`src/rtl/wb_cmd_master.sv`:
```
// wb_cmd_master: Wishbone classic initiator driven by a valid/ready command
// stream. Each accepted command becomes one single read or write cycle on
// the wbm_* port, and its result comes back on a valid/ready response stream.
// Only one cycle is ever outstanding.
//
// Optional build macro:
//   WBM_TIMEOUT_EN  abort a bus cycle after TIMEOUT cycles without ack and
//                   return rsp_err=1. When undefined the master waits for
//                   ack indefinitely and rsp_err is tied low.
//
// state  | meaning
// -------+-----------------------------------------------------------
// S_IDLE | cmd_ready high, waiting for a command
// S_BUS  | cyc/stb asserted, request fields held, waiting for ack
// S_RESP | response presented, waiting for rsp_ready

module wb_cmd_master #(
  parameter int AW      = 32,
  parameter int DW      = 32,
  parameter int TIMEOUT = 255
) (
  input  logic            wb_clk_i,
  input  logic            wb_rst_i,
  input  logic            cmd_valid,
  output logic            cmd_ready,
  input  logic            cmd_we,
  input  logic [AW-1:0]   cmd_adr,
  input  logic [DW-1:0]   cmd_dat,
  input  logic [DW/8-1:0] cmd_sel,
  output logic            rsp_valid,
  input  logic            rsp_ready,
  output logic [DW-1:0]   rsp_dat,
  output logic            rsp_err,
  output logic            wbm_cyc_o,
  output logic            wbm_stb_o,
  output logic            wbm_we_o,
  output logic [DW/8-1:0] wbm_sel_o,
  output logic [AW-1:0]   wbm_adr_o,
  output logic [DW-1:0]   wbm_dat_o,
  input  logic [DW-1:0]   wbm_dat_i,
  input  logic            wbm_ack_i
);

  localparam int SW = DW / 8;

  typedef enum logic [1:0] {
    S_IDLE = 2'd0,
    S_BUS  = 2'd1,
    S_RESP = 2'd2
  } state_t;

  state_t          r_state;
  logic            r_cmd_ready;
  logic            r_rsp_valid;
  logic [DW-1:0]   r_rsp_dat;
  logic            r_cyc;
  logic            r_stb;
  logic            r_we;
  logic [SW-1:0]   r_sel;
  logic [AW-1:0]   r_adr;
  logic [DW-1:0]   r_dat;

`ifdef WBM_TIMEOUT_EN
  localparam int CW = $clog2(TIMEOUT + 1);

  logic [CW-1:0]   r_cnt;
  logic            r_rsp_err;
  logic            w_tmo;

  // The edge on which the count would reach TIMEOUT is the abort edge.
  assign w_tmo   = (r_cnt == CW'(TIMEOUT - 1));
  assign rsp_err = r_rsp_err;
`else
  logic [31:0]     w_unused_timeout;

  assign w_unused_timeout = 32'(TIMEOUT);
  assign rsp_err          = 1'b0;
`endif

  // Command/bus/response sequencer with all outputs registered.
  always_ff @(posedge wb_clk_i) begin
    if (wb_rst_i) begin
      r_state     <= S_IDLE;
      r_cmd_ready <= 1'b0;
      r_rsp_valid <= 1'b0;
      r_rsp_dat   <= '0;
      r_cyc       <= 1'b0;
      r_stb       <= 1'b0;
      r_we        <= 1'b0;
      r_sel       <= '0;
      r_adr       <= '0;
      r_dat       <= '0;
`ifdef WBM_TIMEOUT_EN
      r_cnt       <= '0;
      r_rsp_err   <= 1'b0;
`endif
    end else begin
      case (r_state)
        S_IDLE: begin
          r_cmd_ready <= 1'b1;
          if (cmd_valid && r_cmd_ready) begin
            r_cmd_ready <= 1'b0;
            r_we        <= cmd_we;
            r_adr       <= cmd_adr;
            r_dat       <= cmd_dat;
            r_sel       <= cmd_sel;
            r_cyc       <= 1'b1;
            r_stb       <= 1'b1;
`ifdef WBM_TIMEOUT_EN
            r_cnt       <= '0;
`endif
            r_state     <= S_BUS;
          end
        end

        S_BUS: begin
          // Ack has priority over the timeout when both land on one edge.
          if (wbm_ack_i) begin
            r_rsp_dat   <= r_we ? '0 : wbm_dat_i;
            r_cyc       <= 1'b0;
            r_stb       <= 1'b0;
            r_rsp_valid <= 1'b1;
`ifdef WBM_TIMEOUT_EN
            r_rsp_err   <= 1'b0;
`endif
            r_state     <= S_RESP;
          end
`ifdef WBM_TIMEOUT_EN
          else if (w_tmo) begin
            r_rsp_dat   <= '0;
            r_rsp_err   <= 1'b1;
            r_cyc       <= 1'b0;
            r_stb       <= 1'b0;
            r_rsp_valid <= 1'b1;
            r_state     <= S_RESP;
          end else begin
            r_cnt       <= r_cnt + 1'b1;
          end
`endif
        end

        S_RESP: begin
          if (rsp_ready) begin
            r_rsp_valid <= 1'b0;
            r_cmd_ready <= 1'b1;
            r_state     <= S_IDLE;
          end
        end

        default: begin
          r_state <= S_IDLE;
        end
      endcase
    end
  end

  assign cmd_ready = r_cmd_ready;
  assign rsp_valid = r_rsp_valid;
  assign rsp_dat   = r_rsp_dat;
  assign wbm_cyc_o = r_cyc;
  assign wbm_stb_o = r_stb;
  assign wbm_we_o  = r_we;
  assign wbm_sel_o = r_sel;
  assign wbm_adr_o = r_adr;
  assign wbm_dat_o = r_dat;

endmodule

```
`config.mk`:
```
export PLATFORM = ihp-sg13g2
export DESIGN_NAME = wb_cmd_master
export DESIGN_NICKNAME = d
export VERILOG_FILES = /design/src/rtl/wb_cmd_master.sv
export SDC_FILE = /design/constraint.sdc
export NUM_CORES = 1
export LEC_CHECK = 0
export BUFFER_PORTS_ARGS = -buffer_cell sg13g2_buf_2
export CAP_MARGIN = 20
export CORE_ASPECT_RATIO = 0.6
export CORE_UTILIZATION = 56
export CTS_BUF_LIST = sg13g2_buf_8
export DETAILED_ROUTE_END_ITERATION = 10
export PLACE_DENSITY = 0.89
export SETUP_SLACK_MARGIN = 0.4
export SKIP_LAST_GASP = 1
export SYNTH_ARGS = -nofsm -noshare
export SYNTH_HDL_FRONTEND = slang
export SYNTH_SLANG_ARGS = --single-unit
```
`constraint.sdc`:
```
create_clock -name wb_clk_i -period 1.7 [get_ports wb_clk_i]
set_input_delay 0.17 -clock wb_clk_i [delete_from_list [all_inputs] [get_ports wb_clk_i]]
set_output_delay 0.17 -clock wb_clk_i [all_outputs]
set_load 0.01 [all_outputs]
```
# Yosys cells after proc, flatten, opt, wreduce, memory -nomap -nowiden
# Cells that the tools add are included.
# word_totals
regBits,106
latchBits,0
ram_bits,0
mem_bits_ro,0
input_bits,106
output_inout_bits,106
word_cells,39
n_memories,0
# classes
addsub,0
n_mul,0
n_div,0
magnitude_cmp,0
eq_ne,5
shifts,0
n_mux,14
n_bitwise,0
n_reduce_logical,11
# ops
op,count
$mux 32,1
$reduce_and 3->1,3
$mux 1,6
$mux 2,3
$ne 2x2->1 const B,3
$pmux 1 s2,3
$pmux 2 s3,1
$reduce_and 2->1,3
$reduce_bool 2->1,3
$eq 2x1->1 const B,1
$eq 2x2->1 const B,1
$logic_not 2->1,1
$logic_and 1x1->1,1

# Depth between registers and ports, before layout
# Gate-level depths: netlist of the first run.
# depth
depth_word,3
depth_mapped,7
depth_no_buf,3

# Worst setup path after synthesis of the first run
# OpenSTA, ideal clock, no wires.
# synth_timing
path_kind,register to register
from,"register r_cmd_ready, in the netlist cmd_ready"
to,"register r_adr[24], in the netlist wbm_adr_o[24]"
setup_time_ns,0.122
arrival_ns,0.739
required_time_ns,1.578
setup_slack_ns,0.840
stages_incl_launch_ff,6
path_buffers,2
synth_period_minus_slack_ns,0.860
path_cell_list,dfrbpq_1 nand2_1 nor3_2 buf_8 buf_8 mux2_1
# synth_via
elab_chain_cells,2
# synth_rtl
element,line,source
start: declaration,53,logic r_cmd_ready;
start signal: assignment,84,r_cmd_ready <= 1'b0;
start signal: assignment,100,r_cmd_ready <= 1'b1;
start signal: assignment,102,r_cmd_ready <= 1'b0;
$logic_and 1x1->1,101,if (cmd_valid && r_cmd_ready) begin
$reduce_and 2->1 (no source line),-,
end signal: assignment,104,r_adr <= cmd_adr;
end: declaration,60,logic [AW-1:0] r_adr;
# No other way between the ends.
# A chain may end at the register's enable or synchronous reset.

# Final worst setup path of the first run
# layout_timing
from,"register r_cmd_ready, in the netlist cmd_ready"
to,"register r_dat[11], in the netlist wbm_dat_o[11]"
# layout_via
elab_chain_cells,2
# layout_rtl
element,line,source
$logic_and 1x1->1,101,
$reduce_and 2->1 (no source line),-,
end signal: assignment,105,r_dat <= cmd_dat;
end: declaration,61,logic [DW-1:0] r_dat;
# No other way between the ends.

==> results_dict.tcl, run 1 <==
set metrics [dict create \
    status "complete, but fails checks" \
    violations "max-fanout violations" \
    crit_slowest_cell "mux2_1" \
    gp_congestion 0.568 \
    crit_fanout 8 \
    htreeDepth 4 \
    tightest_slew_ns 0.246 \
    synth-seq-cells 106 \
    ctsRootBufferMaster "buf_8" \
    drt_iter0_markers 177 \
    powerDensity_nw_per_um2 434 \
    seq_area_frac_synth 0.535 \
    timing.slew.headroom 0.902 \
    path_buf_inv 2 \
    finalClockSkew_ns 0.00306 \
    hold_viol_final 0 \
    viasPerCell 4.94 \
    drive_gt1_frac 0.287 \
    grt_setup_unrepaired "false" \
    core_um2 16700 \
    wl_per_cell_um 24.7 \
    netlist-cell-type-count 22 \
    postCtsSetupRepairBufs 0 \
    reg2regPathDepth 5 \
    io_buffers 210 \
    ant_nets 0 \
    grt-ovfl-total 0 \
    clock_path_buffers 2 \
    cts_tree "built" \
    setup_viol 0 \
    numPlacedInstances 833 \
    fp-row-count 26 \
    grt_max_degree 17 \
    final_cells 856 \
    arrival_ns 1.29 \
    ioPinCount 212 \
    cts-resized-gates 0 \
    path_cells "nand2_1 -> nor3_2 -> buf_8 -> buf_1 -> mux2_1" \
    die_w_um 205 \
    start_util 0.583 \
    diodes 0 \
    r2r_end "wbm_dat_o[11]" \
    maxCapViolCount 0 \
    timing.setup.tns_ns 0 \
    r2r_slack_ns 0.52 \
    worst-setup-path-type "register to register" \
    max_stage_delay_ns 0.22 \
    fmax_ghz 0.847 \
    yosysWarnings 1 \
    period_needed_ns 1.18 \
    final_common_cell "buf_2" \
    final_nets 958 \
    antenna_found_initial 0 \
    clkSlewWorstSetupHoldPaths_ns 0.03 \
    hold_path.class "input port to register" \
    grt_pass1_vias 4690 \
    drc 0 \
    dp_hpwl_um 17600 \
    fanout_violations 1 \
    area_delta_synth_final_pct 29.7 \
    dr.pass1.iters 4 \
    dieArea_um2 28100 \
    period_share 0.695 \
    track_usage 0.102 \
    hold_depth 3 \
    final_cell_mix "217 x buf_2, 170 x nor2b_1, 106 x dfrbpq_1, 106 x tiehi, 70 x mux2_1" \
    total_power_mw 5.46 \
    vias 4231 \
    insertion_delay_ns 0.23 \
    cts-hold-fix-buffers 0 \
    die_h_um 137 \
    routed_wl_um 21200 \
    grt_pass1_wl_um 32900 \
    min_to "r_state[0]" \
    synth_area_per_cell_um2 19.2 \
    hp-start "wbm_ack_i" \
    synth.cell_area_um2 9710 \
    r2r_start "cmd_ready" \
    postSynthCellCount 505 \
    drv_slew 0 \
    ir_drop_mv 6.29 \
    fillers 707 \
    p_leak_nw 343 \
    cpLargestDelayFamily "buffers and inverters" \
    cp-end-kind "register" \
    cts_buffers 17 \
    numClockSinks 106 \
    tap_cells 0 \
    worstSetupStartpointType "register" \
    worstPathRequired_ns 1.81 \
]
-- worst max-delay path by stage --
stage | start | end | cells after the start
floorplan | cmd_ready | wbm_adr_o[24] | 5
CTS | cmd_ready | wbm_dat_o[11] | 5
global route | r_state[0] | rsp_dat[22] | 5
detailed placement | cmd_valid | wbm_dat_o[11] | 6
finish | cmd_ready | wbm_dat_o[11] | 5
global placement | cmd_valid | wbm_adr_o[1] | 6
-- cells by family (layout without fill, tap and decap cells) --
kind of cell | after synthesis | count (layout) | share of synthesized area
other | 2 | 107 | 0.00150
AO/OA/AOI/OAI | 38 | 38 | 0.0411
flip-flops | 106 | 106 | 0.535
multiplexers | 70 | 70 | 0.131
buffers and inverters | 45 | 291 | 0.0682
AND/OR/NAND/NOR | 244 | 244 | 0.223
-- metal layers --
metal	wire, um	track usage	share of wire	vias up
Metal4	241	0	0.011	0
Metal2	11900	0.262	0.56	1907
Metal1	-	-	-	2287
Metal5	0	0	0	-
Metal3	8970	0.158	0.42	37
-- worst min-delay path, delay by kind of cell --
family	cells	cell delay (ns)
multiplexers	1	0.10
AND/OR/NAND/NOR	1	0.03
buffers and inverters	1	0.07
-- state kept, by name (all words and copies together) (netlist names) --
register and count:
wbm_dat_o 32, r_state 2, cmd_ready 1, wbm_adr_o 32, rsp_dat 32, wbm_we_o 1
wbm_sel_o 4, rsp_valid 1, wbm_stb_o 1
-- layout make-up --
type	instances	area (um^2)	area share
flip-flops and latches	106	5190	0.412
repair buffers	266	2340	0.186
inverters	2	10.9	0.000865
clock inverters	6	32.7	0.00259
multi-input cells	352	3840	0.305
tie cells	107	777	0.0617
clock buffers	17	401	0.0318
-- power breakdown --
part	internal [mW]	switching, mW
clock	0.740	0.594
combinational	0.318	0.250
sequential	3.52	0.0422
-- through the flow --
stage	utilization	setup WS [ns]	hold slack (ns)	instance area [um^2]
after floorplan	-	0.840	0.295	10500
after global placement	0.730	0.530	0.282	12200
after detailed placement	0.730	0.481	0.286	12200
after CTS	0.756	0.497	0.149	12600
after global routing	0.756	0.415	0.157	12600
final	0.756	0.519	0.168	12600
-- cell usage after synthesis (all sizes together) --
| cell type | instances | area [um^2] |
|---|---|---|
| nor3 | 3 | 34.5 |
| nand3b | 1 | 12.7 |
| tiehi | 1 | 7.26 |
| nand2b | 33 | 299 |
| or3 | 1 | 12.7 |
| nor2b | 170 | 1540 |
| mux2 | 70 | 1270 |
| buf | 43 | 651 |
| nand3 | 1 | 9.07 |
| inv | 2 | 10.9 |
| dfrbpq | 106 | 5190 |
| o21ai | 1 | 9.07 |
| tielo | 1 | 7.26 |
| nand2 | 34 | 247 |
| a21oi | 37 | 390 |
| or2 | 1 | 9.07 |
Power figures use the tool's default switching activity.
==> run 2: changes to the inputs <==
ABC_AREA = 1   (was not set)
CORE_UTILIZATION = 47   (was 56)
PLACE_DENSITY = 0.79   (was 0.89)
clock period = 1 ns   (was 1.7 ns; I/O delays follow)
==> results_dict.tcl, run 2 <==
set metrics [dict create \
    status "complete, but fails checks" \
    violations "max-fanout violations" \
    ioPinCount 212 \
    crit_slowest_cell "dfrbpq_2" \
    clockPowerShare 0.213 \
    path_cells "nor2_2 -> nand2_2 -> inv_8 -> buf_16 -> buf_16 -> nor2_2 -> nor2_1" \
    diodes 0 \
    seqPwrFrac 0.582 \
    ir_drop_mv 10.9 \
    insertion_delay_ns 0.24 \
    power.share.switching 0.197 \
    htreeDepth 4 \
    vias 5718 \
    area_delta_synth_final_pct 72.0 \
    post-synth-top-count-cell "nor2_1" \
    fillers 729 \
    p_sw_mw 2.13 \
    ant_nets 0 \
    multi_input_comb_area_um2 4250 \
    track_usage 0.106 \
    r2r_end "wbm_adr_o[6]" \
    postSynthCellCount 621 \
    finalClockSkew_ns 0.00589 \
    worstPathRequired_ns 1.10 \
    path_buf_inv 3 \
    die_h_um 147 \
    seq_area_frac_synth 0.531 \
    cp-end-kind "register" \
    numClockSinks 106 \
    setup_viol 0 \
    r2r_start "r_state[0]" \
    period_share 0.950 \
    seqCellArea_um2 5330 \
    viasPerCell 5.08 \
    synth-seq-cells 106 \
    arrival_ns 1.05 \
    io_buffers 210 \
    final_nets 1228 \
    core_um2 20400 \
    worstSetupStartpointType "register" \
    tap_cells 0 \
    fin_ws_ns 0.0498 \
    synth.area.top_cells "dfrbpq_1 53%, nor2_1 14%, nand2_1 10%" \
    hold_viol_final 0 \
    period_needed_ns 0.950 \
    dp_hpwl_um 18400 \
    pwr-share-comb 0.205 \
    yosysWarnings 1 \
    worst-setup-path-type "register to register" \
    grt_max_degree 17 \
    clkSlewWorstSetupHoldPaths_ns 0.04 \
    drt_iter0_markers 347 \
    hold_depth 2 \
    max_stage_delay_ns 0.20 \
    ctsRootBufferMaster "buf_8" \
    cts_buffers 17 \
    hold_path.class "input port to register" \
    fanout_violations 1 \
    routed_wl_um 29400 \
    synth.cell_area_um2 9780 \
    dieArea_um2 32500 \
    hp-start "wb_rst_i" \
    fp-row-count 29 \
    netlist-cell-type-count 20 \
    antenna_found_initial 0 \
    p_int_mw 8.71 \
    reg2regPathDepth 7 \
    gp_congestion 0.575 \
    grt-ovfl-total 0 \
    cts_tree "built" \
    start_util 0.480 \
    grt_pass1_wl_um 39600 \
    timing.slew.headroom 0.935 \
    drc 0 \
    powerDensity_nw_per_um2 644 \
    clock_path_buffers 2 \
    yosysTopAreaCell "dfrbpq_1" \
    die_w_um 221 \
    drive_gt1_frac 0.454 \
    fmax_ghz 1.05 \
    drv_slew 0 \
    wl_per_cell_um 26.1 \
    final_cell_mix "158 x buf_2, 144 x buf_1, 131 x nand2_1" \
    synth_area_per_cell_um2 15.8 \
    p_leak_nw 419 \
    cpLargestDelayFamily "simple AND/OR/NAND/NOR gates" \
    grt_setup_unrepaired "true" \
    place_ws_ns -0.0816 \
    crit_fanout 7 \
    grt_pass1_vias 5696 \
    yosysTopAreaCellShare 0.531 \
    min_to "r_state[0]" \
    dr.pass1.iters 5 \
    r2r_slack_ns 0.05 \
    final_common_cell "buf_2" \
    timing.setup.tns_ns 0 \
    synth_commonest_cells "183 x nor2_1, 138 x nand2_1, 106 x dfrbpq_1, 69 x nand3b_1, 34 x nand3_1" \
    synth_ff_type "dfrbpq_1" \
    tightest_slew_ns 0.163 \
    maxCapViolCount 0 \
]
run 2: stage by stage:
step / hold WS [ns] / cell area, um^2 / power [mW] / util / std cells
after CTS: 0.0115 / 15600 / 10.5 / 0.768 / 1085
after global routing: 0.0176 / 16800 / 11.2 / 0.826 / 1126
final: 0.0379 / 16800 / 10.8 / 0.826 / 1126
after global placement: 0.244 / 12600 / 7.50 / 0.620 / 965
after floorplan: 0.153 / 10800 / 7.03 / - / 726
after detailed placement: 0.246 / 12600 / 7.53 / 0.621 / 967
run 2: worst max-delay path by stage:
| stage | start | endpoint | slack [ns] | depth (start not counted) |
|---|---|---|---|---|
| global route | r_state[0] | wbm_adr_o[12] | -0.01 | 7 |
| detailed placement | r_state[0] | rsp_dat[23] | -0.08 | 9 |
| CTS | r_state[1] | wbm_adr_o[11] | 0.13 | 7 |
| global placement | r_state[1] | wbm_adr_o[3] | 0.08 | 6 |
| finish | r_state[0] | wbm_adr_o[6] | 0.05 | 7 |
| floorplan | r_state[1] | wbm_adr_o[24] | 0.18 | 8 |
run 2: repair_timing:
item,in CTS,in global routing
resized for setup,239,112
endpoints found under the setup margin,211,211
hold buffers,0,0
pin swaps,56,34
setup buffers,95,41
run 2: logic make-up after synthesis:
logic type / share of synthesized area
buffers and inverters: 0.0742
flip-flops: 0.531
AND/OR/NAND/NOR: 0.389
AO/OA/AOI/OAI: 0.00464
other: 0.00148
run 2: routing by layer:
layer | wire length [um] | track usage | vias to the layer above | share of wire
Metal1 | - | - | 2933 | -
Metal5 | 0 | 0 | - | 0
Metal2 | 16200 | 0.262 | 2642 | 0.55
Metal4 | 861 | 0 | 0 | 0.029
Metal3 | 12300 | 0.173 | 143 | 0.42
run 2: final cells by class:
type | count | share of cell area
repair buffers | 426 | 0.354
flip-flops and latches | 106 | 0.317
multi-input cells | 456 | 0.252
tie cells | 107 | 0.0462
clock buffers | 17 | 0.0238
inverters | 8 | 0.00485
clock inverters | 6 | 0.00194
run 2: power by group through the flow:
| stage | clock network [mW] | logic [mW] | registers, mW |
|---|---|---|---|
| 2_1_floorplan | 0 | 0.719 | 6.31 |
| 3_3_place_gp | 0 | 1.23 | 6.27 |
| 3_5_place_dp | 0 | 1.25 | 6.28 |
| 4_1_cts | 2.33 | 1.85 | 6.27 |
| 5_1_grt | 2.51 | 2.36 | 6.32 |
| 6_report | 2.31 | 2.22 | 6.31 |
==> run 3: changes to the inputs <==
CORE_UTILIZATION = 56   (was 47)
PLACE_DENSITY = 0.89   (was 0.79)
clock period = 1.2 ns   (was 1 ns; I/O delays follow)
==> results_dict.tcl, run 3 (synthesis gave the netlist of run 2 again) <==
set metrics [dict create \
    dp_hpwl_um 19700 \
    grt_max_degree 17 \
    min_to "r_state[1]" \
    ctsRootBufferMaster "buf_8" \
    die_w_um 206 \
    clock_path_buffers 2 \
    maxCapViolCount 0 \
    vias 6098 \
    grt_pass1_vias 5631 \
    setup_viol 0 \
    dieArea_um2 28300 \
    dr.pass1.iters 4 \
    hp-start "wb_rst_i" \
    r2r_end "wbm_adr_o[3]" \
    core_um2 16700 \
    cp-end-kind "register" \
    grt-ovfl-total 0 \
    tightest_slew_ns 0.209 \
    path_buf_inv 4 \
    cts_buffers 17 \
    timing.setup.tns_ns 0 \
    status "complete, but fails checks" \
    ioPinCount 212 \
    drive_gt1_frac 0.413 \
    tap_cells 0 \
    finalClockSkew_ns 0.00764 \
    grt_setup_unrepaired "true" \
    grt_pass1_wl_um 41600 \
    wl_per_cell_um 31.7 \
    gp_congestion 0.560 \
    final_nets 1129 \
    whs_ns 0.0765 \
    wl_metal4_um 2590 \
    final_common_cell "buf_2" \
    numClockSinks 106 \
    htreeDepth 4 \
    hold_path.class "input port to register" \
    insertion_delay_ns 0.24 \
    cts-hold-fix-buffers 0 \
    worstPathRequired_ns 1.30 \
    max_stage_delay_ns 0.20 \
    ir_drop_mv 4.48 \
    crit_fanout 8 \
    routed_wl_um 32800 \
    crit_slowest_cell "dfrbpq_2" \
    fp-row-count 26 \
    viasPerCell 5.89 \
    track_usage 0.130 \
    start_util 0.586 \
    drc 0 \
    antenna_found_initial 0 \
    cp_common_cell "buf_8" \
    hold_depth 2 \
    worstSetupStartpointType "register" \
    period_share 0.820 \
    cts_tree "built" \
    path_cells "nor2_2 -> buf_8 -> nand2_2 -> inv_8 -> buf_8 -> buf_8 -> nor2_1 -> nor2_1" \
    io_buffers 210 \
    ant_nets 0 \
    wl_metal3_um 13500 \
    cpLargestDelayFamily "buffers and inverters" \
    p_leak_nw 275 \
    worst-setup-path-type "register to register" \
    diodes 0 \
    die_h_um 137 \
    top_layer "Metal5" \
    clkSlewWorstSetupHoldPaths_ns 0.04 \
    period_needed_ns 0.984 \
    drv_slew 0 \
    arrival_ns 1.08 \
    area_delta_synth_final_pct 51.6 \
    powerDensity_nw_per_um2 594 \
    violations "max-fanout violations" \
    timing.slew.headroom 0.917 \
    drt_iter0_markers 717 \
    final_cell_mix "223 x buf_2, 130 x nand2_1, 110 x nor2_2" \
    r2r_slack_ns 0.22 \
    fanout_violations 1 \
    r2r_start "r_state[1]" \
    wl_metal2_um 16700 \
    worst-path-stages 8 \
    hold_viol_final 0 \
    fmax_ghz 1.02 \
    reg2regPathDepth 8 \
]
==> run 3: changes by cell type in the layout (fill, tap and decap cells not counted), sizes merged <==
cell / delta
inv: +9
buf: -99
==> run 3: area by class of cell <==
class,instances,area [um^2]
repair buffers,327,4080
clock buffers,17,401
fillers,480,1870
tie cells,107,777
inverters,8,74.4
flip-flops and latches,106,5200
clock inverters,15,81.6
multi-input cells,456,4220
==> run 3: worst max path at each step <==
stage	start	end
2_1_floorplan	r_state[1]	wbm_adr_o[24]
3_3_place_gp	cmd_ready	wbm_adr_o[14]
3_5_place_dp	r_state[1]	wbm_dat_o[28]
4_1_cts	r_state[0]	wbm_stb_o
5_1_grt	r_state[0]	cmd_ready
6_report	r_state[1]	wbm_adr_o[3]
==> run 3: routing by layer <==
metal   track usage  vias up
Metal1            -     2749
Metal2        0.340     2966
Metal3        0.191      376
Metal4      0.00467        7
Metal5            0        -
==> run 3: repair_timing <==
action                                  4_1_cts  5_1_grt
resized for setup                           172       86
pin swaps                                    63       41
hold endpoints to repair                      0        0
endpoints found under the setup margin      102      106
setup buffers                                22        8
==> run 3: stage by stage <==
step                      power [mW]  worst slack (ns)  cells  utilization  cell area (um^2)
after floorplan                 5.82             0.379    726            -             10500
after detailed placement        6.24            0.0910    974        0.745             12400
after global placement          6.19             0.158    973        0.745             12400
after global routing            9.04             0.146   1036        0.888             14800
final                           8.81             0.216   1036        0.888             14800
after CTS                       8.48             0.308   1028        0.850             14200
==> run 3: where the power goes <==
part / switching [mW] / total [mW] / internal [mW]
combinational: 0.778 / 1.54 / 0.762
clock: 0.987 / 2.06 / 1.07
sequential: 0.122 / 5.21 / 5.09
